--- src/rtl/sync_fifo_flags.sv ---
// sync_fifo_flags: single-clock FIFO with occupancy count, threshold flags and overflow/underflow pulses.
// Define SYNC_FIFO_FWFT_EN for first-word-fall-through reads; otherwise reads have 1-cycle latency.
module sync_fifo_flags #(
  parameter int width     = 16,
  parameter int depth     = 8,
  parameter int af_thresh = depth - 2,
  parameter int ae_thresh = 1,
  localparam int adr_width = $clog2(depth),
  localparam int cnt_width = $clog2(depth + 1)
) (
  input  logic                 clk,
  input  logic                 rst,
  input  logic [width-1:0]     data_in,
  input  logic                 we,
  input  logic                 re,
  output logic [width-1:0]     data_out,
  output logic                 fifo_full,
  output logic                 fifo_empty,
  output logic                 almost_full,
  output logic                 almost_empty,
  output logic [cnt_width-1:0] count,
  output logic                 overflow,
  output logic                 underflow
);

  logic [width-1:0]     r_mem [depth];
  logic [adr_width-1:0] r_wr_ptr;
  logic [adr_width-1:0] r_rd_ptr;
  logic [cnt_width-1:0] r_count;
  logic                 r_overflow;
  logic                 r_underflow;
  logic                 w_full;
  logic                 w_empty;
  logic                 w_wr_ok;
  logic                 w_rd_ok;

  // Explicit wrap keeps non-power-of-two depths correct.
  function automatic logic [adr_width-1:0] ptr_next(input logic [adr_width-1:0] ptr);
    return (ptr == adr_width'(depth - 1)) ? '0 : ptr + adr_width'(1);
  endfunction

  assign w_full  = (r_count == cnt_width'(depth));
  assign w_empty = (r_count == '0);
  assign w_rd_ok = re && !w_empty && !rst;
  assign w_wr_ok = we && (!w_full || w_rd_ok) && !rst;

  // Stage: pointer, count and pulse registers
  always_ff @(posedge clk) begin
    if (rst) begin
      r_wr_ptr    <= '0;
      r_rd_ptr    <= '0;
      r_count     <= '0;
      r_overflow  <= 1'b0;
      r_underflow <= 1'b0;
    end else begin
      if (w_wr_ok) r_wr_ptr <= ptr_next(r_wr_ptr);
      if (w_rd_ok) r_rd_ptr <= ptr_next(r_rd_ptr);
      case ({w_wr_ok, w_rd_ok})
        2'b10:   r_count <= r_count + cnt_width'(1);
        2'b01:   r_count <= r_count - cnt_width'(1);
        default: r_count <= r_count;
      endcase
      r_overflow  <= we && !w_wr_ok;
      r_underflow <= re && w_empty;
    end
  end

  // Stage: storage array, never cleared
  always_ff @(posedge clk) begin
    if (w_wr_ok) r_mem[r_wr_ptr] <= data_in;
  end

`ifdef SYNC_FIFO_FWFT_EN
  // Head entry is visible whenever occupied; re only pops.
  assign data_out = w_empty ? '0 : r_mem[r_rd_ptr];
`else
  logic [width-1:0] r_data_out;

  // Stage: registered read port, holds when no read is accepted
  always_ff @(posedge clk) begin
    if (rst)          r_data_out <= '0;
    else if (w_rd_ok) r_data_out <= r_mem[r_rd_ptr];
  end

  assign data_out = r_data_out;
`endif

  assign fifo_full    = w_full;
  assign fifo_empty   = w_empty;
  assign almost_full  = (int'(r_count) >= af_thresh);
  assign almost_empty = (int'(r_count) <= ae_thresh);
  assign count        = r_count;
  assign overflow     = r_overflow;
  assign underflow    = r_underflow;

endmodule

--- config.mk ---
export PLATFORM = ihp-sg13g2
export DESIGN_NAME = sync_fifo_flags
export DESIGN_NICKNAME = d
export VERILOG_FILES = /design/src/rtl/sync_fifo_flags.sv
export SDC_FILE = /design/constraint.sdc
export NUM_CORES = 1
export LEC_CHECK = 0
export ABC_AREA = 0
export BUFFER_PORTS_ARGS = -buffer_cell sg13g2_buf_1
export CORE_MARGIN = 22
export CORE_UTILIZATION = 34
export CTS_BUF_LIST = sg13g2_buf_8
export DETAILED_ROUTE_END_ITERATION = 6
export PLACE_DENSITY = 0.53
export SYNTH_ARGS = -nofsm -noshare
export SYNTH_HDL_FRONTEND = slang
export SYNTH_SLANG_ARGS = --single-unit
--- constraint.sdc ---
create_clock -name clk -period 1.3 [get_ports clk]
set_input_delay 0.195 -clock clk [delete_from_list [all_inputs] [get_ports clk]]
set_output_delay 0.195 -clock clk [all_outputs]
set_load 0.1 [all_outputs]
Word-level counts from Yosys, hierarchy flattened
Memory sizes are Yosys's and may differ from the RTL's. A register that Yosys moved wholly into a read port is not among the register bits.
Cells that the tools add are included.
- reductions and logical operators: 13
- eq/ne operators: 5
- shift-type cells: 0
- magnitude comparators: 2
- add/subtract/negate cells: 4
- multiplexer cells: 5
- divide/modulo/power cells: 0
- $mul: 0
- bitwise logic cells: 0
- operator list (cell ; count):
    one-hot mux 4 bit (2 select lines) ; 1
    adder 3 x 1 -> 3 bit (second input constant) ; 2
    == test 3 bit (second input constant) ; 2
    logical AND 1 bit ; 6
    two-way mux 3 bit ; 2
    adder 4 x 1 -> 4 bit (second input constant) ; 1
    == test 4 bit (second input constant) ; 1
    >= comparator 4 x 3 -> 1 bit (second input constant) ; 1
    less-or-equal comparator 4 x 1 -> 1 bit (second input constant) ; 1
    logical NOT 1 bit ; 4
    logical NOT 4 bit ; 1
    subtractor 4 x 1 -> 4 bit (second input constant) ; 1
    == test 2 x 1 -> 1 bit (second input constant) ; 1
    == test 2 bit (second input constant) ; 1
    two-way mux 1 bit ; 2
    nonzero test 2 bit ; 1
    logical OR 1 bit ; 1
- logic and storage cells: 35
- bits in read-only memories: 0
- input port bits: 20
- memories: 1
- bits in registers: 12
- bits in writable memories: 128
- latch bits: 0
- memories (memory ; depth ; bits a word ; rd ports ; clocked after memory_dff ; wr ports ; RTL line ; source):
    r_mem ; 8 ; 16 ; 1 ; 1 ; 1 ; 26 ; logic [width-1:0] r_mem [depth];

Logic depth before layout (Yosys ltp)
Gate-level depths: netlist of the first run.
- word-level depth: 9
- mapped depth: 8
- mapped depth without buffers: 5

Worst setup path before layout of the first run
Ideal clock, no wire load.
- path kind: register -> output
- start point: reg r_count[0], in the netlist count[0]
- end point: out fifo_full
- path buffers: 1
- stages on the path, launching flop included: 4
- arrival: 1629 ps
- required time: 1105 ps
- path slack: -524 ps
- cell sequence: dfrbpq_1 -> buf_16 -> nand2b_2 -> nor3_1
- cells in the longest elaborated chain, start to end: 1
- RTL lines (what ; RTL line ; source):
    start: declaration ; 29 ; logic [cnt_width-1:0] r_count;
    start signal: assignment ; 59 ; 2'b10: r_count <= r_count + cnt_width'(1);
    start signal: assignment ; 60 ; 2'b01: r_count <= r_count - cnt_width'(1);
    start signal: assignment ; 61 ; default: r_count <= r_count;
    == test 4 bit ; 42 ; assign w_full = (r_count == cnt_width'(depth));
    end: declaration ; 17 ; output logic fifo_full,
Every way passes these cells.

Final worst setup path of the first run
- start point: reg r_count[0], in the netlist count[0]
- end point: mem r_mem[3][4]
- cells in the longest elaborated chain, start to end: 9
- RTL lines (what ; RTL line ; source):
    logical NOT 4 bit ; 43 ; assign w_empty = (r_count == '0);
    logical NOT 1 bit ; 44 ; assign w_rd_ok = re && !w_empty && !rst;
    logical AND 1 bit (2 in series) ; 44 ;
    logical OR 1 bit * ; 45 ; assign w_wr_ok = we && (!w_full || w_rd_ok) && !rst;
    logical AND 1 bit * (2 in series) ; 45 ;
    two-way mux 1 bit * ; 70 ; if (w_wr_ok) r_mem[r_wr_ptr] <= data_in;
    two-way mux 1 bit (implied by the code) * ; 70 ;
    end: declaration ; 26 ;
Every way passes the cells marked *; elsewhere a longest branch is shown, timed or not.

==> qor.yml, run 1 <==
drt_wl_total_mm: 24.3
tap_cells: 0
grt_use_metal2_pct: 13.7
netlist.area_leader.share_pct: 57.4
max_freq_ghz: 0.806
clkTransAtPathRegs_ns: 0.03
nets: 812
synth.avg_cell_area_um2: 25.5
n_antenna_cell: 0
min_path_type: "input port to flip-flop"
syn_area_mm2: 0.0133
ys.flop_type: "dfrbpq_1"
start_util_pct: 34.2
clock_path_buffers: 3
seqCellArea_mm2: 0.00765
final_util_pct: 41.6
grt_pass1_vias: 5049
routedWlPerCell_um: 30.6
ant_nets: 0
die_y_um: 242
grt_max_degree: 17
synth.area.top_cells: "dfrbpq_1, mux2_1, mux4_1"
drv_slew: 0
port_buffers: 45
ys_seq_area_share_pct: 57.4
synth_cell_type_count: 32
outcome: "finished with violations"
crit_fanout: 6
drtIter0Drc: 182
vias: 4496
post-dp-hpwl_mm: 17.8
fillers: 2288
finalSetupViolCount: 0
violations: "fanout limit"
h-tree-depth: 5
critPathLaunchType: "flip-flop"
gr-usage-all-layers_pct: 5.69
grt_pass1_wl_mm: 37.1
cp.arrival_ns: 1.42
max-slew-margin-rel_pct: 82.6
crit_required_ns: 1.48
finClkSkew_ns: 0.00545
powerDensity_mw_per_mm2: 810
hold_violations: 0
synthToLayoutAreaGrowth_pct: 21.4
top_usage_layer: "Metal2"
dr.pass1.iters: 4
yosysWarnings: 1
cts_tree: "done"
period_needed_ns: 1.24
synthCells: 522
die_w_um: 242
drive_above_1_share_pct: 13.2
drv_fanout: 1
ios: 46
worstSkewPairLatency_ns: 0.31
p_leak_nw: 1520
tightest_slew_ns: 0.436
rsz0062_at_grt: "no"
synth.most_common_cell: "dfrbpq_1"
via_per_inst: 5.66
gp_congestion: 0.480
fp.dieArea_mm2: 0.0585
hold_slack_ns: 0.182
min_period_over_period_pct: 95.4
coreArea_mm2: 0.0389
yosysTopAreaCell: "dfrbpq_1"
r2r_slack_ns: 0.06
root_buffer: "buf_8"
cts_hold_buf: 0
cp-end-kind: "flip-flop"
metal4_usage_pct: 0
row_count: 52
overflow: 0
multiInputGateArea_mm2: 0.00487
antenna_found_initial: 0
worstSetupPathType: "flip-flop to flip-flop"
ir_worst_vdd_mv: 32.0
cts_made_buffers: 49
cts.sinks: 156
grt.metal3_usage_pct: 9.49
drv_cap: 0
ys_seq_elements: 156
synth_commonest_cells: "dfrbpq_1, mux2_1, a21oi_1"
route.detailed.drc: 0
==> state kept, by name, summed over array words and instances (netlist names) <==
register	cells
r_wr_ptr	3
r_mem	128
underflow	1
data_out	16
count	4
r_rd_ptr	3
overflow	1
==> area by class of cell <==
cell class	instances	area share, %
sequential	156	47.3
multi-input combinational	294	30.1
timing repair buffer	125	7.84
clock buffer	49	7.15
tie	156	7.01
inverter	10	0.371
clock inverter	5	0.168
==> cell families (layout without fill, tap and decap cells) <==
logic type,Yosys count,in the layout,synth area share [%]
XOR/XNOR,3,3,0.327
AO/OA/AOI/OAI,62,62,4.31
AND/OR/NAND/NOR,67,67,4.87
buffers and inverters,71,189,6.13
other,1,156,0.0545
multiplexers,162,162,26.9
flip-flops,156,156,57.4
==> critical path, stage by stage, from the launching register on <==
cell and delay [ns]:
dfrbpq_2 0.21, nand2b_2 0.11, nor4_2 0.05, buf_2 0.10, buf_1 0.07, nor4_1 0.13
buf_2 0.17, buf_4 0.13, mux2_1 0.16
==> cells in the final DEF, fill, tap and decap left out, types with 2 or more instances in the layout <==
master and instances:
tiehi 156, dfrbpq_1 152, mux2_1 130, buf_1 80
buf_8 64, a21oi_1 38, mux4_1 32, o21ai_1 21
buf_2 19, nor2b_1 18, inv_1 14, buf_4 11
nor2_1 10, nand4_1 8, nand2b_1 5, nor3_1 5
nor4_1 4, dfrbpq_2 4, or3_1 2, nor4_2 2
nand2_1 2, nor2_2 2, nand3_1 2, xor2_1 2
and3_1 2
==> timing repair <==
| action | CTS | global route |
|---|---|---|
| setup buffers | 0 | 10 |
| pin swaps | 1 | 2 |
| setup endpoints to repair | 3 | 93 |
| resized for setup | 0 | 10 |
==> path summary, 6_finish.rpt <==
kind                                       startpoint               endpoint  depth (start not counted)
worst max-delay path            count[0]$_SDFFE_PP0P_  r_mem[3][4]$_DFFE_PP_                          8
worst min-delay path                               we    overflow$_SDFF_PP0_                          4
worst max register to register  count[0]$_SDFFE_PP0P_  r_mem[3][4]$_DFFE_PP_                          8
worst min register to register  r_mem[4][4]$_DFFE_PP_  r_mem[4][4]$_DFFE_PP_                          1
==> power by group <==
part | internal [mW] | switching, mW | total [mW]
Combinational | 0.712 | 0.667 | 1.38
Sequential | 7.26 | 0.204 | 7.47
Clock | 2.77 | 1.48 | 4.25
==> per-layer routing <==
layer	routed length (µm)	vias up
Metal4	62	0
Metal3	11000	30
Metal2	13200	2041
Metal5	0	-
Metal1	-	2425
==> stage by stage <==
step / cell area [µm²] / worst slack, ns / std cells / TNS (ns) / total power, mW
after floorplan: 14600 / -0.00820 / 677 / -0.0820 / 8.60
after global placement: 14900 / 0.00287 / 731 / 0 / 8.86
after detailed placement: 14900 / -0.0285 / 731 / -0.224 / 8.90
after CTS: 16000 / 0.00659 / 785 / 0 / 13.2
after global routing: 16200 / 0.00198 / 795 / 0 / 13.5
final: 16200 / 0.0598 / 795 / 0 / 13.1
(Power assumes the default switching activity.)
==> run 2, diff against run 1 <==
CORE_UTILIZATION = 33   (was 34)
PLACE_DENSITY = 0.52   (was 0.53)
REMOVE_ABC_BUFFERS = 1   (was default)
==> run 2 against run 1 <==
  * The run still ends with fanout limit unresolved
  * Non-clock buffer count fell by 16
  * Clock power barely moved
  * Fmax rose by 0.85%
  * Highest routed layer unchanged
  * First-iteration DRC count rose by 8.8%
  * Cell count fell by 2.1%
==> qor.yml, run 2 (same netlist as run 1, synthesis figures left out) <==
hold_violations: 0
start_util_pct: 33.7
antenna_found_initial: 0
multiInputGateArea_mm2: 0.00484
netSwitchingPower_mw: 2.28
overflow: 0
drtIter0Drc: 198
nets: 796
min_path_type: "input port to flip-flop"
drv_slew: 0
worstSetupPathType: "flip-flop to output port"
ant_nets: 0
p_comb_share_pct: 10.3
rsz0062_at_grt: "yes"
cts_tree: "done"
drv_fanout: 1
clock_path_buffers: 3
cts_made_buffers: 49
clkTransAtPathRegs_ns: 0.02
rr_startpoint: "count[0]$_SDFFE_PP0P_"
vias: 4442
route.detailed.drc: 0
grt_pass1_wl_mm: 36.1
fin_ws_ns: 0.0702
post-place-ws_ns: -0.0195
worstSkewPairLatency_ns: 0.30
via_per_inst: 5.71
drt_wl_total_mm: 23.0
hold_path_end: "overflow$_SDFF_PP0_"
reg2reg_depth: 6
r2r_slack_ns: 0.08
h-tree-depth: 5
period_needed_ns: 1.23
cts.sinks: 156
largest_reg_flops: 128
grt_pass1_vias: 5060
row_count: 52
grt_max_degree: 17
routedWlPerCell_um: 29.6
cp-end-kind: "output port"
tap_cells: 0
fillers: 2348
port_buffers: 45
wl_metal4_um: 376
r2r-end: "r_mem[1][2]$_DFFE_PP_"
finalSetupViolCount: 0
crit_required_ns: 1.11
critPathLaunchType: "flip-flop"
violations: "fanout limit"
dr.pass1.iters: 4
instances_no_fill: 778
p_sw_share_pct: 17.5
powerDensity_mw_per_mm2: 816
die_w_um: 245
coreArea_mm2: 0.0394
gr-usage-all-layers_pct: 5.24
metal2Wirelength_mm: 11.9
crit_path_start: "count[3]$_SDFFE_PP0P_"
drive_above_1_share_pct: 12.1
max-slew-margin-rel_pct: 82.4
cp.arrival_ns: 1.03
ir_worst_vdd_mv: 9.06
tightest_slew_ns: 0.442
fp.dieArea_mm2: 0.0599
ios: 46
power_frac_seq_pct: 57.3
n_antenna_cell: 0
seqCellArea_mm2: 0.00764
die_y_um: 245
gp_congestion: 0.504
hold_slack_ns: 0.130
min_period_over_period_pct: 94.6
p_leak_nw: 1560
final_cell_mix: "dfrbpq_1, tiehi, mux2_1"
max_freq_ghz: 0.813
dpl.cell_count: 725
clockPowerShare_pct: 32.4
finClkSkew_ns: 0.00599
synthToLayoutAreaGrowth_pct: 19.9
drv_cap: 0
route.metal3.wl_mm: 10.8
crit_fanout: 6
post-dp-hpwl_mm: 17.0
top_register: "r_mem"
outcome: "finished with violations"
root_buffer: "buf_8"
hold_path_depth: 3
p_int_mw: 10.7
hp-start: "we"
## run 2: how the worst max path moves through the flow
stage                     slack [ns]                    end
after floorplan                -1.04  r_mem[0][0]$_DFFE_PP_
after global placement          0.01  r_mem[3][5]$_DFFE_PP_
after detailed placement       -0.02  r_mem[3][0]$_DFFE_PP_
after CTS                      0.003           almost_empty
after global routing           -0.03  r_mem[2][2]$_DFFE_PP_
final                           0.07           almost_empty
## run 2: cell type report
class                      instances  share of cell area, %
timing repair buffer             109                   6.97
clock inverter                     4                  0.136
sequential                       156                   47.9
clock buffer                      49                   7.24
multi-input combinational        294                   30.3
inverter                          10                  0.341
tie                              156                   7.09
## run 2: what timing repair did
item	in CTS	in global routing
setup buffers	0	0
hold buffers	0	0
hold endpoints to repair	0	0
setup endpoints to repair	1	99
gates resized for setup	1	10
pin swaps	0	1
## run 2: critical path, stage by stage (launching register included)
cell	delay, ns
dfrbpq_1	0.20
buf_1	0.13
or3_1	0.21
inv_1	0.08
buf_8	0.12
## run 2: power groups by stage
stage / Combinational [mW] / Clock [mW] / Sequential, mW
6_report: 1.34 / 4.22 / 7.46
5_1_grt: 1.45 / 4.51 / 7.51
4_1_cts: 1.35 / 4.29 / 7.47
3_5_place_dp: 1.34 / 0 / 7.52
3_3_place_gp: 1.33 / 0 / 7.50
2_1_floorplan: 0.854 / 0 / 7.67
## run 2: per-layer routing
| layer | vias to the layer above | part of all wire (%) | global-route usage, % |
|---|---|---|---|
| Metal1 | 2397 | - | - |
| Metal2 | 1983 | 52 | 12.2 |
| Metal3 | 62 | 47 | 9.06 |
| Metal4 | 0 | 1.6 | 0 |
| Metal5 | - | 0 | 0 |
## run 2: metrics by stage
step / cell area [µm²] / power [mW] / util, % / TNS, ns
after floorplan: 13700 / 8.53 / - / -124.32
after global placement: 14700 / 8.83 / 37.3 / 0
after detailed placement: 14700 / 8.86 / 37.3 / -0.0709
after CTS: 15900 / 13.1 / 40.3 / 0
after global routing: 16000 / 13.5 / 40.5 / -0.342
final: 16000 / 13.0 / 40.5 / 0
==> run 3, diff against run 2 <==
CELL_PAD_IN_SITES_DETAIL_PLACEMENT = 1   (was default)
CELL_PAD_IN_SITES_GLOBAL_PLACEMENT = 2   (was default)
PLACE_DENSITY = 0.64   (was 0.52)
==> run 3 against run 2 <==
  * Total power increased by 0.32%
  * The flow still finishes with violations (fanout limit)
  * Critical endpoint unchanged
  * Count of clock-buffer cells in the layout unchanged
  * Cell count increased by 1.3%
  * Via count increased by 2.3%
  * Routed wire length increased by 7.2%
  * Utilization increased by 0.29 points
  * Critical path type unchanged
  * Non-clock buffer count increased by 10
  * Register-to-register slack about the same
  * Worst hold slack improved by 0.025 ns
==> qor.yml, run 3 (same netlist as run 1, synthesis figures left out) <==
r2r_slack_ns: 0.09
drtIter0Drc: 165
worstSkewPairLatency_ns: 0.30
p_leak_nw: 1500
rsz0062_at_grt: "yes"
clock_path_buffers: 3
cp-end-kind: "output port"
cts.sinks: 156
worstSetupPathType: "flip-flop to output port"
final_cell_mix: "tiehi, dfrbpq_1, mux2_1"
fp.dieArea_mm2: 0.0599
row_count: 52
wl_metal4_um: 166
max-slew-margin-rel_pct: 82.3
antenna_found_initial: 0
hold_violations: 0
tap_cells: 0
highest_layer: "Metal4"
nets: 806
post-dp-hpwl_mm: 18.3
largest_reg_flops: 128
min_path_type: "input port to flip-flop"
finalSetupViolCount: 0
min_period_over_period_pct: 94.6
instances_no_fill: 788
cts_hold_buf: 0
hold_path_depth: 3
outcome: "finished with violations"
grt_max_degree: 17
dpl.cell_count: 734
violations: "fanout limit"
synthToLayoutAreaGrowth_pct: 20.8
ir_worst_vdd_mv: 6.62
drv_cap: 0
drive_above_1_share_pct: 12.9
route.metal3.wl_mm: 11.1
tightest_slew_ns: 0.444
port_buffers: 45
die_y_um: 245
vias: 4542
grt_pass1_vias: 5134
final_common_cell: "tiehi"
crit_required_ns: 1.11
cts_made_buffers: 49
start_util_pct: 33.7
root_buffer: "buf_8"
drv_slew: 0
grt_pass1_wl_mm: 37.9
die_w_um: 245
gr-usage-all-layers_pct: 5.60
critPathLaunchType: "flip-flop"
route.detailed.drc: 0
drv_fanout: 1
max_freq_ghz: 0.813
dr.pass1.iters: 4
reg2reg_depth: 6
n_antenna_cell: 0
cts_tree: "done"
via_per_inst: 5.76
ios: 46
period_needed_ns: 1.23
top_register: "r_mem"
routedWlPerCell_um: 31.3
h-tree-depth: 5
coreArea_mm2: 0.0394
fillers: 2559
drt_wl_total_mm: 24.7
overflow: 0
metal2Wirelength_mm: 13.5
finClkSkew_ns: 0.00659
cp.arrival_ns: 1.03
powerDensity_mw_per_mm2: 813
final_util_pct: 40.8
gp_congestion: 0.491
crit_fanout: 6
ant_nets: 0
clkTransAtPathRegs_ns: 0.02
[run 3: changes by cell type in the layout (fill, tap and decap cells not counted)]
| cell | previous run | this run |
|---|---|---|
| dfrbpq_2 | 0 | 1 |
| buf_8 | 59 | 64 |
| buf_2 | 15 | 25 |
| buf_4 | 18 | 10 |
| dfrbpq_1 | 156 | 155 |
| buf_1 | 66 | 69 |
[run 3: worst paths after layout]
check,from,endpoint
worst max register to register,count[0]$_SDFFE_PP0P_,r_mem[3][15]$_DFFE_PP_
worst max-delay path,count[2]$_SDFFE_PP0P_,almost_empty
worst min register to register,r_mem[0][13]$_DFFE_PP_,r_mem[0][13]$_DFFE_PP_
worst min-delay path,re,underflow$_SDFF_PP0_
[run 3: where the power goes]
part | internal [mW] | total (mW) | switching (mW)
registers | 7.26 | 7.47 | 0.203
logic | 0.716 | 1.37 | 0.656
clock network | 2.76 | 4.23 | 1.46
total | 10.7 | 13.1 | 2.32
[run 3: final cells by class]
cell class                 count  area [µm²]  share of cell area, %
clock inverter                 4        21.8                  0.135
multi-input combinational    294        4840                   30.1
clock buffer                  49        1160                   7.19
timing repair buffer         119        1230                   7.63
tie                          156        1130                   7.04
sequential                   156        7640                   47.5
inverter                      10        54.4                  0.339
[run 3: metal layers]
layer / GRT usage (%) / up-vias
Metal1: - / 2417
Metal2: 13.9 / 2095
Metal3: 9.05 / 30
Metal4: 0 / 0
Metal5: 0 / -
[run 3: worst max-delay path, cell delays in order, from the launching register on]
cell and delay (ns):
dfrbpq_2 0.20, buf_8 0.09, buf_2 0.09, or3_1 0.18
inv_1 0.06, buf_8 0.11
[run 3: through the flow]
stage / setup slack [ns] / setup TNS, ns / hold WS, ns / instance area (µm²) / power (mW)
2_1_floorplan: -1.04 / -124.32 / 0.248 / 13700 / 8.53
3_3_place_gp: -0.0577 / -1.77 / 0.308 / 14800 / 8.86
3_5_place_dp: -0.0995 / -3.75 / 0.309 / 14800 / 8.89
4_1_cts: 0.0109 / 0 / 0.146 / 16000 / 13.2
5_1_grt: -0.00950 / -0.0112 / 0.153 / 16100 / 13.5
6_report: 0.0703 / 0 / 0.155 / 16100 / 13.1
[run 3: timing repair]
action	in CTS	in global routing
endpoints found under the setup margin	2	74
setup buffers	1	0
pin swaps	1	0
resized for setup	4	13
